<file path="src/rtl/sub_define_pkg.sv">
`default_nettype none
// ============================================================================
//  Module      : sub_define_pkg
//  Description : Shared types and defaults for the sub_define decode pipe.
//  Revision    : 1.0
// ============================================================================
package sub_define_pkg;

    localparam int c_default_width = 16;
    localparam int c_default_dec   = 2;
    localparam int c_count_width   = 16;

    typedef enum logic [1:0] {
        EMPTY = 2'd0,
        ONE   = 2'd1,
        FULL  = 2'd2
    } fill_state_t;

    // The FIFO can take another word in any state except FULL.
    function automatic logic accepts_push(input fill_state_t state);
        return (state != FULL);
    endfunction

endpackage
`default_nettype wire

</file>
<file path="src/rtl/sub_define_fifo2.sv">
`default_nettype none
// ============================================================================
//  Module      : sub_define_fifo2
//  Description : Two-entry FIFO with a registered write-ready, no ready path.
//  Revision    : 1.0
// ============================================================================
module sub_define_fifo2
    import sub_define_pkg::*;
#(
    parameter int WIDTH = c_default_width
) (
    input  logic             clk,
    input  logic             rst_n,
    input  logic             wr_valid,
    input  logic [WIDTH-1:0] wr_data,
    output logic             wr_ready,
    output logic             rd_valid,
    input  logic             rd_ready,
    output logic [WIDTH-1:0] rd_data
);

    fill_state_t      r_state;
    fill_state_t      w_state_next;
    logic             r_ready;
    logic [WIDTH-1:0] r_head;
    logic [WIDTH-1:0] r_tail;
    logic             w_push;
    logic             w_pop;

    assign w_push = wr_valid && r_ready;
    assign w_pop  = (r_state != EMPTY) && rd_ready;

    always_comb begin
        w_state_next = r_state;
        case (r_state)
            EMPTY: begin
                if (w_push) w_state_next = ONE;
            end
            ONE: begin
                if (w_push && !w_pop)      w_state_next = FULL;
                else if (w_pop && !w_push) w_state_next = EMPTY;
            end
            FULL: begin
                if (w_pop) w_state_next = ONE;
            end
            default: w_state_next = EMPTY;
        endcase
    end

    // Ready is computed from the next state so it is purely registered.
    always_ff @(posedge clk or negedge rst_n) begin
        if (!rst_n) begin
            r_state <= EMPTY;
            r_ready <= 1'b0;
        end else begin
            r_state <= w_state_next;
            r_ready <= accepts_push(w_state_next);
        end
    end

    always_ff @(posedge clk or negedge rst_n) begin
        if (!rst_n) begin
            r_head <= '0;
            r_tail <= '0;
        end else begin
            case (r_state)
                EMPTY: begin
                    if (w_push) r_head <= wr_data;
                end
                ONE: begin
                    if (w_push && w_pop) r_head <= wr_data;
                    else if (w_push)     r_tail <= wr_data;
                end
                FULL: begin
                    if (w_pop) r_head <= r_tail;
                end
                default: begin
                    r_head <= r_head;
                end
            endcase
        end
    end

    assign wr_ready = r_ready;
    assign rd_valid = (r_state != EMPTY);
    assign rd_data  = r_head;

endmodule
`default_nettype wire

</file>
<file path="src/rtl/sub_define_pipe.sv">
`default_nettype none
// ============================================================================
//  Module      : sub_define_pipe
//  Description : Subtracts DEC from each word, buffers in a 2-entry FIFO,
//                tracks sticky underflow and a wrapping transfer count.
//                Define SUB_DEFINE_SATURATE_EN to clamp underflowing words to 0.
//  Revision    : 1.0
// ============================================================================
module sub_define_pipe
    import sub_define_pkg::*;
#(
    parameter int WIDTH = c_default_width,
    parameter int DEC   = c_default_dec
) (
    input  logic                     clk,
    input  logic                     rst_n,
    input  logic                     in_valid,
    output logic                     in_ready,
    input  logic [WIDTH-1:0]         in_data,
    output logic                     out_valid,
    input  logic                     out_ready,
    output logic [WIDTH-1:0]         out_data,
    output logic                     underflow,
    output logic [c_count_width-1:0] out_count
);

    localparam logic [WIDTH-1:0] c_dec = WIDTH'(DEC);

    logic                     w_below;
    logic [WIDTH-1:0]         w_diff;
    logic [WIDTH-1:0]         w_decoded;
    logic                     w_push;
    logic                     w_pop;
    logic                     r_underflow;
    logic [c_count_width-1:0] r_count;

    assign w_below = (in_data < c_dec);
    assign w_diff  = in_data - c_dec;

`ifdef SUB_DEFINE_SATURATE_EN
    assign w_decoded = w_below ? '0 : w_diff;
`else
    assign w_decoded = w_diff;
`endif

    assign w_push = in_valid && in_ready;
    assign w_pop  = out_valid && out_ready;

    sub_define_fifo2 #(
        .WIDTH (WIDTH)
    ) u_fifo (
        .clk      (clk),
        .rst_n    (rst_n),
        .wr_valid (in_valid),
        .wr_data  (w_decoded),
        .wr_ready (in_ready),
        .rd_valid (out_valid),
        .rd_ready (out_ready),
        .rd_data  (out_data)
    );

    always_ff @(posedge clk or negedge rst_n) begin
        if (!rst_n) begin
            r_underflow <= 1'b0;
            r_count     <= '0;
        end else begin
            if (w_push && w_below) r_underflow <= 1'b1;
            if (w_pop)             r_count     <= r_count + 1'b1;
        end
    end

    assign underflow = r_underflow;
    assign out_count = r_count;

endmodule
`default_nettype wire

</file>
<file path="config.mk">
export PLATFORM = ihp-sg13g2
export DESIGN_NAME = sub_define_pipe
export DESIGN_NICKNAME = d
export VERILOG_FILES = /design/src/rtl/sub_define_pkg.sv /design/src/rtl/sub_define_fifo2.sv /design/src/rtl/sub_define_pipe.sv
export SDC_FILE = /design/constraint.sdc
export NUM_CORES = 1
export LEC_CHECK = 0
export BUFFER_PORTS_ARGS = -buffer_cell sg13g2_buf_2
export CAP_MARGIN = 40
export CELL_PAD_IN_SITES_DETAIL_PLACEMENT = 1
export CELL_PAD_IN_SITES_GLOBAL_PLACEMENT = 1
export CORE_MARGIN = 22
export CORE_UTILIZATION = 34
export DETAILED_ROUTE_END_ITERATION = 7
export PLACE_DENSITY_LB_ADDON = 0.1
export SYNTH_ARGS = -nofsm -noshare
export SYNTH_HDL_FRONTEND = slang
export SYNTH_SLANG_ARGS = --single-unit
</file>
<file path="constraint.sdc">
create_clock -name clk -period 1.2 [get_ports clk]
set_input_delay 0.24 -clock clk [delete_from_list [all_inputs] [get_ports clk]]
set_output_delay 0.24 -clock clk [all_outputs]
set_load 0.05 [all_outputs]
</file>
==> results of run 1 <==
-- Yosys cell counts, types with 2 or more instances --
master | n | area share
nor4_2 | 4 | 0.020
a221oi_1 | 5 | 0.017
inv_1 | 6 | 0.0074
nand2_1 | 13 | 0.021
or2_1 | 2 | 0.0041
nand3_1 | 5 | 0.010
xor2_1 | 7 | 0.023
a21oi_1 | 21 | 0.043
xnor2_1 | 20 | 0.066
mux2_1 | 15 | 0.062
o21ai_1 | 10 | 0.021
nor2_1 | 34 | 0.056
nand4_1 | 4 | 0.0099
nor3_1 | 3 | 0.0062
dfrbpq_1 | 52 | 0.58
buf_1 | 8 | 0.013
nor2b_1 | 3 | 0.0062
and2_1 | 3 | 0.0062
nand3b_1 | 2 | 0.0058
a21o_1 | 2 | 0.0058
-- worst register-to-register path, stage delays in order (launching register included) --
cell and delay (ns):
dfrbpq_2 0.21, nand4_1 0.16, nor4_2 0.19, and4_2 0.26, buf_1 0.10, nand2_2 0.06
xnor2_1 0.09
-- layout make-up --
class | count | area, um2 | area share
sequential | 52 | 2562 | 0.4614
multi-input combinational | 158 | 1756 | 0.3163
timing repair buffer | 114 | 1027 | 0.1850
clock buffer | 12 | 152.4 | 0.02745
inverter | 6 | 32.66 | 0.005882
clock inverter | 4 | 21.77 | 0.003922
-- registers in the layout, indices dropped and copies added (netlist names) --
name and count:
out_count 16, u_fifo.r_state 2, u_fifo.r_tail 16, u_fifo.rd_data 16
u_fifo.wr_ready 1, underflow 1
-- kinds of logic (layout without fill, tap and decap cells) --
logic type,Yosys count,count (layout),synth area share
DFF,52,52,0.5792
AOI/OAI and AO/OA,38,38,0.08622
buffers and inverters,15,136,0.02269
and+or+nand+nor,78,78,0.1609
xor gates and xnor gates,27,27,0.08911
muxes,15,15,0.06188
-- per-stage QoR --
stage,util,power (uW),std cells,area [um2],hold WS [ns]
2_1_floorplan,-,4695,225,4414,0.2822
3_3_place_gp,0.4281,5383,324,5316,0.2709
3_5_place_dp,0.4281,5417,324,5316,0.2740
4_1_cts,0.4421,6126,340,5490,0.2009
5_1_grt,0.4471,6395,346,5552,0.1960
6_report,0.4471,6066,346,5552,0.2070
-- routing by layer --
layer   wire (um)  part of all wire  up-vias  track usage
Metal1          -                 -     1050            -
Metal2       4714              0.54      826       0.1211
Metal3       4010              0.46        6      0.08465
Metal4         21            0.0024        0            0
Metal5          0                 0        -            0
-- worst max-delay path by stage --
stage	from	endpoint	slack, ns	cells after the start
floorplan	in_data[2]	u_fifo.rd_data[15]$_DFFE_PN0P_	-0.05	5
global placement	in_data[2]	u_fifo.rd_data[15]$_DFFE_PN0P_	-0.11	7
detailed placement	in_data[2]	u_fifo.rd_data[15]$_DFFE_PN0P_	-0.16	7
CTS	u_fifo.r_state[1]$_DFF_PN0_	u_fifo.rd_data[12]$_DFFE_PN0P_	0.02	6
global route	out_count[5]$_DFFE_PN0P_	out_count[12]$_DFFE_PN0P_	-0.05	6
finish	out_count[5]$_DFFE_PN0P_	out_count[12]$_DFFE_PN0P_	0.01	6
-- power groups by stage --
stage / clock [uW] / combinational [uW] / sequential [uW]
after floorplan: 0 / 648 / 4050
after global placement: 0 / 1920 / 3460
after detailed placement: 0 / 1940 / 3480
after CTS: 731 / 1950 / 3440
after global routing: 795 / 2110 / 3490
final: 698 / 1930 / 3430
-- repair_timing --
action | in CTS | in global routing
endpoints found under the hold margin | 0 | 0
resized for setup | 0 | 6
setup buffers | 0 | 7
endpoints found under the setup margin | 0 | 8
==> flow_summary_export.csv, run 1 <==
group,metric,value,unit
power,power.internal,4265,uW
sta,rsz0062_at_grt,"true",
grt,grt_start_max_net_pins,9,
clock_network,clockBufferDepth,2,
yosys,syn-mean-instance-area,19.55,um2
routing,via_per_inst,5.439,
worst_setup_path,cp.required,1.32,ns
routing,drc,0,
run,drv_cap,0,
routing,firstDrtPassIters,4,
sta,finalClockSkew,0.003865,ns
die,io_pins,55,
power,switchingPower,1800,uW
grt,antenna_found_initial,0,
worst_setup_path,path_class,"reg2reg",
sta,tightest_slew,0.2268,ns
cells_and_area,final_cell_mix,"66 x buf_2, 45 x buf_1, 44 x dfrbpq_1",
worst_hold_path,hp-start,"in_data[0]",
worst_setup_path,r2r-start,"out_count[5]$_DFFE_PN0P_",
die,n_tap_cell,0,
cells_and_area,syn2layout_area_growth,26.24,%
sta,fin_tns_setup,0,ns
die,fp.coreArea,12420,um2
sta,max_freq,843.2,MHz
placement,gp_congestion,0.5016,
power,seqPwrFrac,0.566,
grt,grt_usage,0.05039,
die,floorplan.rows,29,
worst_setup_path,critPathMaxStageDelay,0.26,ns
yosys,netlist_area,4398,um2
worst_setup_path,path_max_fanout,5,
power,peakVddDrop,6.540,mV
routing,wl_per_cell,25.28,um
sta,slew_headroom,0.9095,
yosys,synth-seq-cells,52,
cells_and_area,nNetsFinal,361,
sta,drv_fanout,0,
worst_setup_path,critPathCaptureType,"register",
sta,drv_slew,0,
routing,wirelength,8746,um
die,dieArea,24880,um2
cells_and_area,layout-drive-gt1-share,0.2775,
power,power.share.switching,0.2968,
outcome,status,"completed",
placement,io_buffers,54,
clock_network,clk_pin_slew,0.05,ns
worst_hold_path,min_delay_path_depth,2,
placement,place_ws,-0.1591,ns
clock_network,clock_latency,0.24,ns
grt,overflow,0,
power,p_leak,0.4315,uW
grt,grt_pass1_wl,13800,um
clock_network,cts-htree-levels,3,
worst_setup_path,r2r-end,"out_count[12]$_DFFE_PN0P_",
routing,final_antenna_net_count,0,
sta,finalCriticalPeriod,1.186,ns
worst_setup_path,path_cells,"nand4_1 -> nor4_2 -> and4_2 -> buf_1 -> nand2_2 -> xnor2_1",
cells_and_area,diodes,0,
worst_hold_path,min_path_type,"in2reg",
routing,drt_iter0_markers,59,
sta,finalSetupViolCount,0,
worst_hold_path,whs_endpoint,"u_fifo.r_tail[0]$_DFFE_PN0P_",
clock_network,cts_tree,"done",
grt,grt_pass1_vias,2189,
worst_setup_path,crit_family,"simple AND/OR/NAND/NOR gates",
worst_setup_path,rrSetupSlack,0.01,ns
yosys,yosysWarnings,1,
power,p_per_area,1092,nW/um2
sta,fin_crit_sh,0.9883,
power,clock_power_share,0.115,
yosys,ys_seq_area_frac,0.5792,
die,start_util,0.3542,
sta,finalHoldViolCount,0,
worst_setup_path,rr_worst_depth,6,
yosys,synth_fp_nets,245,
cells_and_area,nFillCells,847,
routing,dr_total_vias,1882,
sta,setup_slack,0.01408,ns
clock_network,cts-root-buf,"buf_4",
cells_and_area,final_common_cell,"buf_2",
die,die_width,157.7,um
yosys,synth_cells,225,
worst_setup_path,crit_arrival,1.31,ns
die,fp.dieH,157.7,um
yosys,synthFlopType,"dfrbpq_1",
worst_setup_path,crit_buf_inv,1,
clock_network,numCtsBuffers,9,
worst_setup_path,critPathSlowestCell,"and4_2",
clock_network,holdBufCountCts,0,
yosys,synth_cell_types,26,
placement,dp_hpwl,6962,um
power,p_comb_frac,0.319,
clock_network,cts_sinks,52,
worst_setup_path,cp-start-kind,"register",
(Power assumes the default switching activity.)
==> run 2, diff against run 1 <==
--- a/config.mk
+++ b/config.mk
@@ -15,4 +15,5 @@
 export PLACE_DENSITY_LB_ADDON = 0.1
 export SYNTH_ARGS = -nofsm -noshare
 export SYNTH_HDL_FRONTEND = slang
+export SYNTH_HIERARCHICAL = 1
 export SYNTH_SLANG_ARGS = --single-unit
==> run 2 against run 1 <==
Net effect:
- via count fell by 6.7%
- worst hold slack better by 0.0028 ns
- setup slack gained 0.041 ns
- clock skew is 0.0034 ns higher
- non-clock buffer count decreased by 1
- first-iteration DRC count fell by 36%
- highest routed layer unchanged
- sequential power up 2%
- combinational power grew 4%
- global-route usage is 0.56 points lower
- synthesized cell count down 14%
- clock power is 1% lower
- total power up 1.8%
==> flow_summary_export.csv, run 2 <==
group,metric,value,unit
grt,antenna_found_initial,0,
worst_setup_path,critPathCaptureType,"register",
yosys,yosysTopAreaCell,"dfrbpq_1",
clock_network,clock_latency,0.23,ns
cells_and_area,final_common_cell,"buf_2",
worst_setup_path,critPathSlowestCell,"dfrbpq_2",
yosys,synthTopCellsByCount,"52 x dfrbpq_1, 42 x mux2_1, 17 x xnor2_1, 11 x nand2_1, 10 x xor2_1",
routing,dr_total_vias,1756,
routing,wl_per_cell,26.04,um
worst_setup_path,cp-start-kind,"register",
die,start_util,0.3448,
cells_and_area,final_cell_mix,"57 x buf_2, 49 x buf_1, 49 x dfrbpq_1",
routing,drc,0,
die,die_width,158.9,um
sta,rsz0062_at_grt,"true",
cells_and_area,syn2layout_area_growth,27.02,%
power,clock_power_share,0.112,
sta,finalHoldViolCount,0,
sta,drv_slew,0,
sta,max_freq,873.7,MHz
yosys,synth_fp_nets,213,
die,fp.coreArea,13010,um2
sta,drv_fanout,0,
worst_setup_path,crit_arrival,1.26,ns
placement,placed_area,5458,um2
worst_setup_path,critPathMaxStageDelay,0.21,ns
placement,gp_congestion,0.5254,
sta,hold_ws,0.2098,ns
yosys,synthFlopType,"dfrbpq_1",
routing,drt_iter0_markers,38,
routing,final_antenna_net_count,0,
yosys,yosysTopAreaCellShare,0.5680,
clock_network,numCtsBuffers,9,
die,n_tap_cell,0,
routing,via_per_inst,5.522,
die,floorplan.rows,30,
yosys,syn-mean-instance-area,23.24,um2
power,p_leak,0.4675,uW
worst_hold_path,min_path_type,"in2reg",
placement,io_buffers,54,
worst_setup_path,cp.required,1.31,ns
sta,finalClockSkew,0.007225,ns
placement,dp_hpwl,6506,um
grt,grt_usage,0.04479,
yosys,synth_most_common_cell,"dfrbpq_1",
power,switchingPower,1719,uW
cells_and_area,seq_area,2553,um2
grt,overflow,0,
clock_network,cts-htree-levels,3,
cells_and_area,nNetsFinal,333,
yosys,synth_area_leaders,"dfrbpq_1 57%, mux2_1 17%, xnor2_1 5.5%",
grt,grt_busiest_layer,"Metal2",
routing,firstDrtPassIters,4,
grt,grt_pass1_vias,1962,
sta,finalCriticalPeriod,1.145,ns
grt,use_metal2,0.1043,
clock_network,cts_sinks,52,
grt,metal3_usage,0.07773,
die,fp.dieH,158.9,um
die,dieArea,25230,um2
yosys,netlist_area,4485,um2
sta,finalSetupViolCount,0,
clock_network,cts-root-buf,"buf_4",
worst_setup_path,path_class,"reg2reg",
grt,grt_pass1_wl,12790,um
cells_and_area,diodes,0,
clock_network,clk_pin_slew,0.05,ns
cells_and_area,fin_area,5697,um2
yosys,synth_cell_types,28,
power,seqPwrFrac,0.565,
power,power.internal,4456,uW
sta,slew_headroom,0.9110,
cells_and_area,layout-drive-gt1-share,0.3019,
worst_setup_path,worst_path_most_repeated_cell,"nand4_1",
power,p_per_area,1084,nW/um2
power,p_comb_frac,0.323,
placement,place_ws,-0.1459,ns
yosys,ys_seq_area_frac,0.5680,
routing,wirelength,8282,um
yosys,synth-seq-cells,52,
clock_network,cts_tree,"done",
sta,tightest_slew,0.2233,ns
clock_network,clockBufferDepth,2,
outcome,status,"completed",
run,drv_cap,0,
worst_setup_path,path_cells,"or2_2 -> nand4_1 -> nor4_2 -> buf_2 -> nand4_1 -> xnor2_1",
power,peakVddDrop,11.59,mV
sta,setup_slack,0.05547,ns
die,io_pins,55,
yosys,yosysWarnings,4,
sta,fin_crit_sh,0.9538,
grt,grt_start_max_net_pins,9,
yosys,synth_cells,193,
worst_setup_path,path_max_fanout,6,
clock_network,holdBufCountCts,0,
cells_and_area,nFillCells,858,
cells_and_area,multiInputGateArea,1883,um2
grt,gr-usage-metal4,0,
power,power.share.switching,0.2784,
[run 2: cell types whose count changed after synthesis, sizes merged, moves of 5 or more]
| cell | change |
|---|---|
| a21oi | -19 |
| a221oi | -5 |
| buf | -5 |
| mux2 | +33 |
| nor2 | -30 |
| o21ai | -6 |
[run 2: cells by family after synthesis]
group,share of synthesized area
compound gates,0.02184
xor+xnor,0.08738
mux,0.1966
buf+inv,0.01861
flops,0.5680
simple gates,0.1076
[run 2: per-layer routing]
| metal | routed length [um] | share of wire |
|---|---|---|
| Metal2 | 4443 | 0.54 |
| Metal4 | 7 | 0.00085 |
| Metal5 | 0 | 0 |
| Metal3 | 3830 | 0.46 |
[run 2: final cells by class]
class                   count  share of cell area
clock buffers              12             0.02675
clock inverters             4            0.003822
inverters                   4            0.004777
multi-input cells         133              0.3306
flip-flops and latches     52              0.4481
repair buffers            113              0.1860
[run 2: per-stage QoR]
step                instances  power (uW)  utilization  setup TNS [ns]
floorplan                 193        4857            -         -0.3352
CTS                       310        6236       0.4329               0
detailed placement        294        5529       0.4195          -1.456
finish                    318        6176       0.4379               0
global placement          294        5510       0.4195          -1.142
global route              318        6455       0.4379         -0.1469
[run 2: worst paths after layout]
check,start,end,slack (ns),cells past startpoint
min in group asynchronous,rst_n,u_fifo/r_tail[9]$_DFFE_PN0P_,0.24,1
hold reg to reg,out_count[15]$_DFFE_PN0P_,out_count[15]$_DFFE_PN0P_,0.28,1
setup reg to reg,u_fifo/r_state[1]$_DFF_PN0_,out_count[15]$_DFFE_PN0P_,0.06,6
hold / removal,in_data[0],u_fifo/r_tail[0]$_DFFE_PN0P_,0.21,2
setup / recovery,u_fifo/r_state[1]$_DFF_PN0_,out_count[15]$_DFFE_PN0P_,0.06,6
max in group asynchronous,rst_n,u_fifo/rd_data[12]$_DFFE_PN0P_,0.59,3
[run 2: timing repair]
| action | 4_1_cts | 5_1_grt |
|---|---|---|
| setup buffers | 0 | 8 |
| gates resized for setup | 0 | 1 |
| hold endpoints to repair | 0 | 0 |
| setup endpoints to repair | 0 | 6 |
[run 2: power groups by stage]
stage | Combinational [uW] | Sequential, uW | Clock, uW
after floorplan | 784 | 4070 | 0
after global placement | 1970 | 3540 | 0
after detailed placement | 1970 | 3550 | 0
after CTS | 1990 | 3520 | 730
after global routing | 2120 | 3560 | 775
final | 2000 | 3490 | 690
[run 2: critical path, delay by kind of cell, from the launching register on]
kind / cells / cell delay [ns]
buf+inv: 1 / 0.14
xor+xnor: 1 / 0.12
flops: 1 / 0.21
simple gates: 4 / 0.57
